$ cat config.mk
export PLATFORM = asap7
export DESIGN_NAME = pkt_switch_4port
export DESIGN_NICKNAME = d
export VERILOG_FILES = /design/src/rtl/pkt_switch_4port.sv
export SDC_FILE = /design/constraint.sdc
export NUM_CORES = 1
export LEC_CHECK = 0
export ABC_AREA = 0
export BUFFER_PORTS_ARGS = -buffer_cell BUFx2_ASAP7_75t_R
export CAP_MARGIN = 20
export CORE_ASPECT_RATIO = 1.25
export CORE_MARGIN = 1.2
export CORE_UTILIZATION = 45
export CORNER = BC
export CTS_CLUSTER_DIAMETER = 30
export DETAILED_ROUTE_END_ITERATION = 8
export GPL_TIMING_DRIVEN = 0
export PLACE_DENSITY = 0.65
export SYNTH_ARGS = -nofsm -noshare
export SYNTH_HDL_FRONTEND = slang
export SYNTH_SLANG_ARGS = --single-unit
$ cat constraint.sdc
# times in ps, capacitances in fF
create_clock -name clk -period 510 [get_ports clk]
set_input_delay 102 -clock clk [delete_from_list [all_inputs] [get_ports clk]]
set_output_delay 102 -clock clk [all_outputs]
set_load 2 [all_outputs]
$ cat src/rtl/pkt_switch_4port.sv
`default_nettype none
// ============================================================================
// Module   : pkt_switch_4port
// Purpose  : 4x4 packet switch, 8-deep input FIFOs, per-output round-robin
//            arbitration with multicast copy-out from each FIFO head.
// Revision : 1.0  initial release
// ============================================================================
module pkt_switch_4port #(
  parameter int DATA_W     = 8,
  parameter int FIFO_DEPTH = 8,
  parameter int CNT_W      = 4
) (
  input  logic                   clk,
  input  logic                   rst,
  input  logic [3:0]             valid_in,
  input  logic [3:0][1:0]        source_in,
  input  logic [3:0][3:0]        target_in,
  input  logic [3:0][DATA_W-1:0] data_in,
  output logic [3:0]             valid_out,
  output logic [3:0][1:0]        source_out,
  output logic [3:0][3:0]        target_out,
  output logic [3:0][DATA_W-1:0] data_out,
  output logic [3:0]             fifo_full,
  output logic [3:0]             fifo_empty,
  output logic [3:0][CNT_W-1:0]  fifo_count
);

  localparam int AW    = $clog2(FIFO_DEPTH);
  localparam int ENT_W = DATA_W + 6;

  // Entry layout: {source[1:0], target[3:0], data}
  logic [ENT_W-1:0] mem     [4][FIFO_DEPTH];
  logic [AW-1:0]    wr_ptr  [4];
  logic [AW-1:0]    rd_ptr  [4];
  logic [CNT_W-1:0] count   [4];
  logic [3:0]       served  [4];
  logic [1:0]       rr_ptr  [4];

  logic [ENT_W-1:0] head    [4];
  logic [3:0]       head_tgt[4];
  logic [3:0]       pending [4];
  logic [3:0]       gnt_in  [4];
  logic [1:0]       gnt_idx [4];
  logic [3:0]       gnt_valid;
  logic [3:0]       push;
  logic [3:0]       pop;
  logic [1:0]       cand;

  always_comb begin
    for (int p = 0; p < 4; p++) begin
      fifo_count[p] = count[p];
      fifo_empty[p] = (count[p] == '0);
      fifo_full[p]  = (count[p] == CNT_W'(FIFO_DEPTH));
      head[p]       = mem[p][rd_ptr[p]];
      head_tgt[p]   = head[p][DATA_W +: 4];
      pending[p]    = fifo_empty[p] ? 4'b0 : (head_tgt[p] & ~served[p]);
      push[p]       = valid_in[p] && !fifo_full[p] && (target_in[p] != 4'b0);
    end
  end

  // Per-output round-robin search beginning at rr_ptr
  always_comb begin
    gnt_valid = '0;
    cand      = '0;
    for (int o = 0; o < 4; o++) gnt_idx[o] = '0;
    for (int p = 0; p < 4; p++) gnt_in[p] = '0;
    for (int o = 0; o < 4; o++) begin
      for (int k = 0; k < 4; k++) begin
        cand = rr_ptr[o] + 2'(k);
        if (!gnt_valid[o] && pending[cand][o]) begin
          gnt_valid[o]    = 1'b1;
          gnt_idx[o]      = cand;
          gnt_in[cand][o] = 1'b1;
        end
      end
    end
  end

  // A head retires on the edge its last outstanding copy is granted
  always_comb begin
    for (int p = 0; p < 4; p++) begin
      pop[p] = !fifo_empty[p] &&
               (((served[p] | gnt_in[p]) & head_tgt[p]) == head_tgt[p]);
    end
  end

  always_ff @(posedge clk) begin
    for (int p = 0; p < 4; p++) begin
      if (push[p]) mem[p][wr_ptr[p]] <= {source_in[p], target_in[p], data_in[p]};
    end
  end

  always_ff @(posedge clk or posedge rst) begin
    if (rst) begin
      for (int p = 0; p < 4; p++) begin
        wr_ptr[p] <= '0;
        rd_ptr[p] <= '0;
        count[p]  <= '0;
        served[p] <= '0;
      end
    end else begin
      for (int p = 0; p < 4; p++) begin
        if (push[p]) wr_ptr[p] <= wr_ptr[p] + 1'b1;
        if (pop[p])  rd_ptr[p] <= rd_ptr[p] + 1'b1;
        served[p] <= pop[p] ? 4'b0 : (served[p] | gnt_in[p]);
        case ({push[p], pop[p]})
          2'b10:   count[p] <= count[p] + 1'b1;
          2'b01:   count[p] <= count[p] - 1'b1;
          default: count[p] <= count[p];
        endcase
      end
    end
  end

  always_ff @(posedge clk or posedge rst) begin
    if (rst) begin
      valid_out  <= '0;
      source_out <= '0;
      target_out <= '0;
      data_out   <= '0;
      for (int o = 0; o < 4; o++) rr_ptr[o] <= '0;
    end else begin
      valid_out <= gnt_valid;
      for (int o = 0; o < 4; o++) begin
        if (gnt_valid[o]) begin
          rr_ptr[o] <= gnt_idx[o] + 2'd1;
          {source_out[o], target_out[o], data_out[o]} <= head[gnt_idx[o]];
        end
      end
    end
  end

endmodule
`default_nettype wire

### Yosys cells after proc, flatten, opt, wreduce, memory -nomap -nowiden

Memories as Yosys holds them, arrays and structs flattened.
Cells that the tools add are included.

| storage, ports and cells | value |
|---|---|
| bits in registers | 124 |
| bits in writable memories | 448 |
| output and inout port bits | 84 |
| word-level logic and storage cells | 445 |
| memories kept | 1 |

Memories:

| memory | depth | bits a word | rd ports | clocked after Yosys merged registers in | wr ports | line | text |
|---|---|---|---|---|---|---|---|
| mem | 4 | 112 | 4 | 0 | 4 | 32 | `logic [ENT_W-1:0] mem [4][FIFO_DEPTH];` |

| cells by class | value |
|---|---|
| $add $sub $neg | 32 |
| $lt $le $gt $ge | 48 |
| eq/ne operators | 16 |
| muxes and demuxes | 180 |
| bitwise operators | 59 |
| reduce and logical (&&, ||, !) cells | 76 |

Operators by type and width:

| kind | count |
|---|---|
| 112-bit two-way mux | 4 |
| 14-bit two-way mux | 20 |
| 16-bit two-way mux | 16 |
| 16-bit bitwise OR | 15 |
| 14-bit binary-select mux with 3-bit select | 4 |
| 14-bit demux with 3-bit select | 4 |
| 4-bit binary-select mux with 2-bit select | 16 |
| 4-bit demux with 2-bit select | 16 |
| 14-bit binary-select mux with 2-bit select | 4 |
| 4-bit two-way mux | 20 |
| 3-bit >= comparator (second input constant) | 20 |
| 2-bit NOT with 3-bit output | 20 |
| 2-bit two-way mux | 28 |
| 3-bit by 1-bit < comparator with 1-bit output (second input constant) | 16 |
| 1-bit logical AND | 44 |
| 3-bit two-way mux | 12 |
| 4-bit AND | 8 |
| 4-bit >= comparator (second input constant) | 8 |
| 1-bit two-way mux | 32 |
| 3-bit NOT with 4-bit output | 8 |
| 4-bit one-hot mux with 2 select lines | 4 |
| 3-bit by 1-bit adder with 3-bit output (second input constant) | 8 |
| 1-bit zero test | 20 |
| 2-bit by 1-bit adder with 2-bit output (second input constant) | 8 |
| 13 further kinds | 56 |

### Logic depth before layout (Yosys ltp)

Gate-level depths: netlist (run 1).

| depth | value |
|---|---|
| word-level depth | 49 |
| gate-level depth with buffers | 17 |
| mapped depth without buffers | 15 |

### Least setup slack after synthesis (run 1)

No wires, ideal clock.

| path | value |
|---|---|
| path kind | register -> register |
| from | reg rd_ptr[7] in the netlist's numbering |
| to | reg count, in the netlist fifo_count[2] |
| data arrival time | 363.3 ps |
| setup slack | 132.0 ps |
| stages on the path, launching flop included | 16 |
| buffers on the path | 1 |
| period minus slack after synthesis | 378.0 ps |
| cell sequence | DFFASRHQNx1 -> BUFx3 -> AND2x2 -> AO21x1 -> OA22x2 -> NAND2x1 -> AO32x1 -> AOI211x1 -> AOI211x1 -> NOR3x2 -> AND2x2 -> FAx1 -> INVx1 -> OR4x1 -> OAI22x1 -> XNOR2x2 |

| on the way | value |
|---|---|
| word-level cells in the longest chain between the ends | 49 |

RTL lines:

| item | line | text |
|---|---|---|
| start, declared | 34 | `logic [AW-1:0] rd_ptr [4];` |
| start signal, assigned by index | 104 | `if (pop[p]) rd_ptr[p] <= rd_ptr[p] + 1'b1;` |
| 3-bit NOT with 4-bit output (not written as such) * | 54 | `head[p] = mem[p][rd_ptr[p]];` |
| 14-bit binary-select mux with 3-bit select * | 54 |  |
| 14-bit two-way mux (not written as such) * (2 in a row) | 54 |  |
| 4-bit AND * | 56 | `pending[p] = fifo_empty[p] ? 4'b0 : (head_tgt[p] & ~served[p]);` |
| 4-bit two-way mux * | 56 |  |
| 4-bit binary-select mux with 2-bit select | 70 | `if (!gnt_valid[o] && pending[cand][o]) begin` |
| 1-bit two-way mux (not written as such) (2 in a row) | 70 |  |
| 1-bit two-way mux | 70 |  |
| [... 31 more ...] | - |  |
| 16-bit bitwise OR (no line) | - |  |
| 16-bit two-way mux * | 70 |  |
| 4-bit bitwise OR * | 83 | `(((served[p] \| gnt_in[p]) & head_tgt[p]) == head_tgt[p]);` |
| 4-bit AND * | 83 |  |
| 4-bit == test * | 83 |  |
| 1-bit logical AND * | 82 | `pop[p] = !fifo_empty[p] &&` |
| 2-bit by 1-bit == test with 1-bit output / 2-bit == test (equally long branches) | 106 | `case ({push[p], pop[p]})` |
| 4-bit one-hot mux with 2 select lines / 2-bit nonzero test (equally long branches) | - |  |
| end signal, assigned by index | 107 | `2'b10: count[p] <= count[p] + 1'b1;` |
| end signal, assigned by index | 108 | `2'b01: count[p] <= count[p] - 1'b1;` |
| end signal, assigned by index | 109 | `default: count[p] <= count[p];` |
| end, declared | 35 | `logic [CNT_W-1:0] count [4];` |

Every way passes the cells marked *; elsewhere a longest branch is shown, timed or not. The select of a mux whose other input is x is not followed.
A chain may end at the register's enable or synchronous reset.

### Final worst setup path (run 1)

Same ends and word-level chain as after synthesis.

==> run metrics, run 1 <==
Placeable Area=959 µm²; Setup crit end kind=flop; fraction of final layout cells sized beyond drive strength 1=32.0%; setup repair after global routing missed its margin=no; post-detailed-routing wire length=10,900 µm; CTS H-tree depth=1; clock tree from TritonCTS=done; required time of the critical path=574 ps; initial core utilization=45.3%; synth top area cells=DFFHQNx1 (30%), DFFASRHQNx1 (11%), NAND2x1 (11%); routability congestion estimate from global placement=0.612; pin count of the biggest net entering global routing=50; largest area contributor in the netlist=DFFHQNx1; most common cell after layout, fill and taps aside=NAND2x1; nets=3,730; overall die width=30.2 µm; fin crit period=466 ps; DR WL M4=834 µm; number of design rule violations left after detail routing=0; area share of the largest cell type after synthesis=30.0%; PortBufs=129; placed wire-length estimate after detailed placement=8070 µm; clk buf depth=3; die outline height=37.2 µm; Gate Count Post-Synth=3,378; total standard cell area after synthesis=435 µm²; maximum frequency from static timing analysis=2.15 GHz; Relative slew margins=61.7%; drt via density=7.77; Layout Area Growth over Synthesis=8.69%; Unique masters post-synth=55; total congestion overflow=0; number of nets with antenna violations after detailed routing=0; wire length on M2=4380 µm; via count=31,200; number of synthesized register bits=572; status=completed; floorplan die area=1120 µm²; M3 Routed Length=5500 µm; Critical Path Fanout Max=10; portion of the post-synthesis area used by sequential elements=40.9%; most used cells in the layout excluding fill and tap cells=NAND2x1 (537), DFFHQNx1 (448), BUFx2 (345); worst setup skew after layout=11.3 ps; worst hold slack=19.8 ps; transition at the pin with the smallest max-transition slack=123 ps; TritonCTS sink count=572; Core Rows=128; number of buffers inserted for hold repair after clock tree synthesis=0; wire length per cell after detailed routing=2.72 µm; total clock buffers created by CTS=29; Arr. time, crit path=530 ps; vias in the first global route=27,300; number of resized instances in the post-cts repair step=0; count of buffers added by post-CTS timing repair for setup=0; first-pass GRT wire length=16,000 µm; top flip-flop cell by instance count after synthesis=DFFHQNx1; kind of start point of the critical path=flop; Final setup viols=0; num ports=146; final count of pins violating max slew=0; DR pass1 iterations=4; 1st-iter DRT viols=736; clock slew seen by the registers of the worst setup and hold paths=16 ps; critical path class=reg -> reg; post-synthesis async set-or-reset flop share=21.7%; number of diodes added for antenna fixing=0; total placed cells including tap cells=3,954; per-instance average area after synthesis=0.129 µm²; setup total negative slack=0 ps; Synth warnings=1; clock latency of the later-clocked register in the worst-skew pair=82 ps; global-route total usage across every layer=11.4%; # Max-Cap Violations=0; Final Hold Viols=0; fill count=5,275; final period utilization=91.4%; number of standard cells in the final layout excluding fillers=4,007; clock tree root driver cell=BUFx8; worst min-delay path category=in -> async
[synth_stat cells (23+ instances only)]
cell type,n
AO21x1,337
NOR2x1,262
DFFHQNx1,448
AO221x1,35
NAND2x1,537
OR2x2,69
AND3x1,37
OAI21x1,79
AND2x2,75
DFFASRHQNx1,124
OA21x2,292
INVx1,282
OR3x1,121
BUFx2,216
XNOR2x2,23
OA211x2,228
AOI21x1,30
[sequential cells by signal, summed over array words and instances (netlist names)]
register and count:
wr_ptr 12, data_out 32, served 16, rd_ptr 12, rr_ptr 8, mem 448
target_out 16, source_out 8, fifo_count 16, valid_out 4
[worst paths after layout]
kind | startpoint | to | cells after the start | slack (ps)
min in group clk | mem[1][64]$_DFFE_PP_ | mem[1][64]$_DFFE_PP_ | 1 | 36
max | rd_ptr[7]$_DFFE_PP0P_ | fifo_count[2]$_DFFE_PP0P_ | 15 | 44
max reg2reg | rd_ptr[7]$_DFFE_PP0P_ | fifo_count[2]$_DFFE_PP0P_ | 15 | 44
max in group asynchronous | rst | target_out[10]$_DFFE_PP0P_ | 4 | 374
min | rst | fifo_count[11]$_DFFE_PP0P_ | 2 | 20
min reg2reg | mem[1][64]$_DFFE_PP_ | mem[1][64]$_DFFE_PP_ | 1 | 36
[layout make-up]
type	count	area, µm²	area share, %
well taps	321	9.36	1.98
flip-flops and latches	572	178	37.6
tie cells	124	5.42	1.15
multi-input cells	2269	225	47.6
clock buffers	36	10.7	2.26
inverters	291	13.0	2.75
clock inverters	17	1.97	0.417
repair buffers	132	10.4	2.19
plain buffers	245	19.0	4.01
[critical path, cell delays in order (launching register included)]
cell	delay, ps
DFFASRHQNx1	56
BUFx3	29
AND2x2	18
AO21x1	15
OA22x2	25
NAND2x1	31
AO32x1	36
AOI211x1	23
AOI211x1	37
NOR3x2	31
AND2x2	27
FAx1	20
INVx1	17
OR4x1	32
OAI22x1	14
XNOR2x2	24
[through the flow]
step	setup slack [ps]	cell area [µm²]	util, %
after CTS	48.0	473	49.3
after floorplan	132	440	-
after detailed placement	57.6	460	47.9
final	44.0	473	49.3
after global routing	29.9	473	49.3
after global placement	58.9	459	47.8
[routing by layer]
layer,part of all wire (%),GRT usage [%]
M7,0.018,0.0245
M6,0,0
M5,1.6,1.38
M4,7.7,1.70
M3,50,24.1
M2,40,27.8
[kinds of logic (layout without fill, tap and decap cells)]
logic type / after synthesis / count (layout) / synth area share [%]
flops: 572 / 572 / 40.9
other cells: 1 / 124 / 0.0101
xor+xnor: 31 / 31 / 1.17
simple gates: 1165 / 1165 / 23.9
fa+ha+maj: 4 / 4 / 0.188
compound gates: 1069 / 1069 / 26.5
buf+inv: 536 / 721 / 7.34
Power of run 1 is not shown: default switching activity piles up to over one toggle a cycle in this logic, so the estimate is an artifact.
==> run 2: changes to the inputs <==
CORE_UTILIZATION = 55   (was 45)
PLACE_DENSITY = 0.76   (was 0.65)
==> run metrics, run 2 (same netlist as run 1, synthesis figures left out) <==
final worst setup slack=57.0 ps (+13.0 ps); final period utilization=88.8% (-2.5 points); total congestion overflow=0 (unchanged); drt via density=8.13 (+4.6%); maximum single-stage delay on the critical path=56 ps (about the same); final count of pins violating max slew=0 (unchanged); # Max-Cap Violations=0 (unchanged); total clock buffers created by CTS=28 (-3.4%); Relative slew margins=65.2% (+3.5 points); number of buffers inserted for hold repair after clock tree synthesis=0 (unchanged); critical path class=reg -> reg; floorplan die area=932 µm² (-17%); post-detailed-routing wire length=10,400 µm (-4.1%); number of diodes added for antenna fixing=0 (unchanged); number of resized instances in the post-cts repair step=0 (unchanged); num ports=146 (unchanged); Place WS=69.1 ps (+11.5 ps); DR pass1 iterations=7 (+3); count of buffers added by post-CTS timing repair for setup=0 (unchanged); number of design rule violations left after detail routing=0 (unchanged); placed wire-length estimate after detailed placement=7770 µm (-3.7%); global-route total usage across every layer=13.0% (+1.6 points); utilization after layout=60.4% (+11 points); fin crit period=453 ps (-13.0 ps); kind of start point of the critical path=flop; most used cells in the layout excluding fill and tap cells=NAND2x1 (537), DFFHQNx1 (448), BUFx2 (345); Layout Area Growth over Synthesis=8.07%; setup total negative slack=0 ps (unchanged); fill count=4,315 (-18%); Final setup viols=0 (unchanged); worst reg-to-reg setup slack=57 ps (+13 ps); routing usage on M4=1.99% (+0.29 points); Largest delay share family, worst path=compound AO/OA/AOI/OAI gates; pin count of the biggest net entering global routing=58 (+16%); die outline height=33.8 µm (-8.9%); required time of the critical path=576 ps (+2 ps); most common cell after layout, fill and taps aside=NAND2x1; number of buffers and inverters on the critical path=2 (unchanged); worst-case reg-to-reg path depth=15 (unchanged); vias in the first global route=27,200 (-0.34%); TritonCTS sink count=572 (unchanged); first-pass GRT wire length=15,600 µm (-3.0%); Placeable Area=778 µm² (-19%); clock slew seen by the registers of the worst setup and hold paths=16 ps (about the same); cell chain of the critical path=BUFx3, AND2x2, AO21x1, OA22x2, NAND2x1, AO32x1, AOI211x1, AOI211x1, NOR3x2, AND2x2, FAx1, INVx1, OR4x1, OAI22x1, XNOR2x2; Register Area=178 µm² (unchanged); Core Rows=115 (-10%); number of flip-flops under the largest register name=448 (unchanged); most heavily used metal layer in global routing=M2; clock latency of the later-clocked register in the worst-skew pair=83 ps (about the same); routability congestion estimate from global placement=0.609 (-0.51%); worst flop-to-flop path endpoint=fifo_count[2]$_DFFE_PP0P_; setup repair after global routing missed its margin=no; clk buf depth=3 (unchanged); PortBufs=129 (unchanged); number of nets with antenna violations after detailed routing=0 (unchanged); transition at the pin with the smallest max-transition slack=111 ps (-11.2 ps); Arr. time, crit path=519 ps (-11 ps); maximum frequency from static timing analysis=2.21 GHz (+2.9%); initial core utilization=55.9% (+11 points); Critical Path Fanout Max=10 (unchanged); nets=3,728 (-0.054%); clock tree from TritonCTS=done; worst min-delay path category=in -> async; wire length per cell after detailed routing=2.67 µm (-1.8%); Critical Path Slowest Stage Cell=DFFASRHQNx1; global routing usage on M3=27.6% (+3.6 points); M2 track utilization from global routing=31.7% (+3.9 points); overall die width=27.5 µm (-8.8%); via count=31,800 (+2.2%); multi-input logic area=225 µm² (unchanged); worst setup skew after layout=12.9 ps (+1.58 ps); Final Hold Viols=0 (unchanged); status=completed; CTS H-tree depth=1 (unchanged); fraction of final layout cells sized beyond drive strength 1=31.9% (-0.037 points); start of the worst register-to-register path=rd_ptr[7]$_DFFE_PP0P_; Setup crit end kind=flop; 1st-iter DRT viols=810 (+10%); clock tree root driver cell=BUFx8
-- run 2: cell count changes in the layout (fill, tap and decap cells not counted) --
cell,before,now
CKINVDCx6p67,0,1
BUFx24,2,3
BUFx16f,29,28
BUFx8,3,6
CKINVDCx8,1,0
INVx4,3,2
INVx3,9,11
INVx5,5,2
BUFx12,3,2
BUFx4f,5,3
-- run 2: worst max path at each step --
stage | start | end | cells past startpoint
6_report | rd_ptr[7]$_DFFE_PP0P_ | fifo_count[2]$_DFFE_PP0P_ | 15
4_1_cts | rd_ptr[7]$_DFFE_PP0P_ | fifo_count[2]$_DFFE_PP0P_ | 15
5_1_grt | rd_ptr[7]$_DFFE_PP0P_ | fifo_count[2]$_DFFE_PP0P_ | 15
3_5_place_dp | rd_ptr[7]$_DFFE_PP0P_ | fifo_count[2]$_DFFE_PP0P_ | 15
3_3_place_gp | rst | data_out[26]$_DFFE_PP0P_ | 2
2_1_floorplan | rd_ptr[7]$_DFFE_PP0P_ | fifo_count[2]$_DFFE_PP0P_ | 15
-- run 2: final cells by class --
type                    count  area share [%]
tie cells                 124            1.15
inverters                 291            2.76
well taps                 230            1.43
repair buffers            131            2.14
clock inverters            15           0.372
clock buffers              37            2.38
plain buffers             245            4.03
flip-flops and latches    572            37.8
multi-input cells        2269            47.9
-- run 2: per-layer routing --
layer	vias to the layer above	wire [µm]	share of wire, %
M6	0	0	0
M7	-	0	0
M1	11800	-	-
M4	165	1100	11
M5	0	182	1.7
M2	17800	3910	37
M3	2085	5260	50
-- run 2: worst register-to-register path: cells and delay by family (launching register included) --
kind	cells	stage delay, ps
DFF	1	56
xor gates and xnor gates	1	24
and+or+nand+nor	5	144
buffers and inverters	2	44
adders and majority gates	1	21
AOI/OAI and AO/OA	6	151
-- run 2: through the flow --
| step | hold WS, ps | instance area, µm² | std cells |
|---|---|---|---|
| 5_1_grt | 28.0 | 470 | 3914 |
| 4_1_cts | 29.6 | 470 | 3914 |
| 3_3_place_gp | 36.1 | 456 | 3860 |
| 6_report | 31.2 | 470 | 3914 |
| 2_1_floorplan | 35.1 | 440 | 3501 |
| 3_5_place_dp | 36.9 | 457 | 3862 |
Power of run 2 is left out for the same reason.
==> run 3: changes to the inputs <==
BUFFER_PORTS_ARGS = not set   (was -buffer_cell BUFx2_ASAP7_75t_R)
DONT_BUFFER_PORTS = 1   (was not set)
PLACE_DENSITY = 0.79   (was 0.76)
==> run metrics, run 3 (same netlist as run 1, synthesis figures left out) <==
status=completed; post-detailed-routing wire length=10,200 µm (-2.3%); multi-input logic area=225 µm² (unchanged); total clock buffers created by CTS=28 (unchanged); # Max-Cap Violations=0 (unchanged); wire length per cell after detailed routing=2.70 µm (+1.0%); overall die width=27.5 µm (unchanged); PortBufs=0 (-100%); critical path class=reg -> reg; required time of the critical path=575 ps (about the same); number of resized instances in the post-cts repair step=0 (unchanged); initial core utilization=55.9% (unchanged); Relative slew margins=46.1% (-19 points); setup total negative slack=0 ps (unchanged); Critical Path Fanout Max=10 (unchanged); count of buffers added by post-CTS timing repair for setup=0 (unchanged); Layout Area Growth over Synthesis=5.86%; Core Rows=115 (unchanged); Arr. time, crit path=527 ps (+8 ps); 1st-iter DRT viols=892 (+10%); clock tree from TritonCTS=done; most used cells in the layout excluding fill and tap cells=NAND2x1 (537), DFFHQNx1 (448), AO21x1 (337); floorplan die area=932 µm² (unchanged); DR pass1 iterations=4 (-3); die outline height=33.8 µm (unchanged); Final setup viols=0 (unchanged); transition at the pin with the smallest max-transition slack=173 ps (+61.2 ps); final count of pins violating max slew=0 (unchanged); clock tree root driver cell=BUFx8; M3 Routed Length=5090 µm (-3.2%); wire length on M2=3640 µm (-6.7%); fill count=4,165 (-3.5%); number of design rule violations left after detail routing=0 (unchanged); fin crit period=462 ps (+9.34 ps); Crit. Startpoint=rd_ptr[7]$_DFFE_PP0P_; vias in the first global route=26,500 (-2.6%); clock latency of the later-clocked register in the worst-skew pair=82 ps (about the same); total congestion overflow=0 (unchanged); placed wire-length estimate after detailed placement=7580 µm (-2.5%); highest metal layer with signal wires=M6; fraction of final layout cells sized beyond drive strength 1=29.5% (-2.5 points); setup repair after global routing missed its margin=no; number of flip-flops under the largest register name=448 (unchanged); Setup crit end kind=flop; num ports=146 (unchanged); routability congestion estimate from global placement=0.595 (-2.4%); worst setup skew after layout=13.3 ps (+0.434 ps); CTS H-tree depth=1 (unchanged); start of the worst register-to-register path=rd_ptr[7]$_DFFE_PP0P_; Register Area=178 µm² (unchanged); TritonCTS sink count=572 (unchanged); final period utilization=90.7% (+1.8 points); number of buffers inserted for hold repair after clock tree synthesis=0 (unchanged); via count=31,000 (-2.7%); DR WL M4=1250 µm (+13%); maximum frequency from static timing analysis=2.16 GHz (-2.0%); global-route total usage across every layer=12.7% (-0.31 points); drt via density=8.18 (+0.60%); clk buf depth=3 (unchanged); number of diodes added for antenna fixing=0 (unchanged); number of nets with antenna violations after detailed routing=0 (unchanged); pin count of the biggest net entering global routing=51 (-12%); Final Hold Viols=0 (unchanged); Placeable Area=778 µm² (unchanged); clock slew seen by the registers of the worst setup and hold paths=16 ps (about the same); most common cell after layout, fill and taps aside=NAND2x1; first-pass GRT wire length=15,100 µm (-2.6%); nets=3,599 (-3.5%); kind of start point of the critical path=flop; worst min-delay path category=in -> async
[run 3: changes by cell type in the layout (fill, tap and decap cells not counted), sizes merged]
cell     delta
BUF       -126
INV         -4
CKINVDC     +1
[run 3: metal layers]
layer,vias up,global-route usage [%]
M1,11500,-
M2,17000,30.5
M3,2220,26.8
M4,188,2.39
M5,2,1.88
M6,0,0
M7,-,0
[run 3: area by class of cell]
type	count	share of cell area, %
Multi-Input combinational cell	2269	48.9
Sequential cell	572	38.6
Buffer	245	4.12
Inverter	291	2.82
Clock buffer	40	2.37
Tap cell	230	1.46
Tie cell	124	1.18
Clock inverter	12	0.396
Timing Repair Buffer	2	0.139
[run 3: path summary, 6_finish.rpt]
kind,to,slack (ps),cells after the start
setup / recovery,fifo_count[2]$_DFFE_PP0P_,48,15
hold / removal,fifo_count[8]$_DFFE_PP0P_,17,1
setup reg to reg,fifo_count[2]$_DFFE_PP0P_,48,15
hold reg to reg,mem[1][64]$_DFFE_PP_,37,1
max in group asynchronous,source_out[3]$_DFFE_PP0P_,380,2
min in group clk,mem[1][102]$_DFFE_PP_,19,1
[run 3: worst max-delay path, stage by stage (launching register included)]
cell         delay [ps]
DFFASRHQNx1          57
BUFx3                29
AND2x2               18
AO21x1               15
OA22x2               24
NAND2x1              29
AO32x1               36
AOI211x1             23
AOI211x1             38
NOR3x2               32
AND2x2               27
FAx1                 20
INVx1                15
OR4x1                32
OAI22x1              13
XNOR2x2              24
[run 3: per-stage QoR]
step	instance area, µm²	util [%]	cells	hold slack [ps]	worst slack, ps
after floorplan	440	-	3501	35.1	132
after global placement	447	57.4	3731	36.4	62.6
after detailed placement	447	57.5	3733	36.8	63.9
after CTS	460	59.2	3785	11.9	51.8
after global routing	460	59.2	3785	15.4	41.1
final	460	59.2	3785	17.2	47.7
Power of run 3 is left out for the same reason.
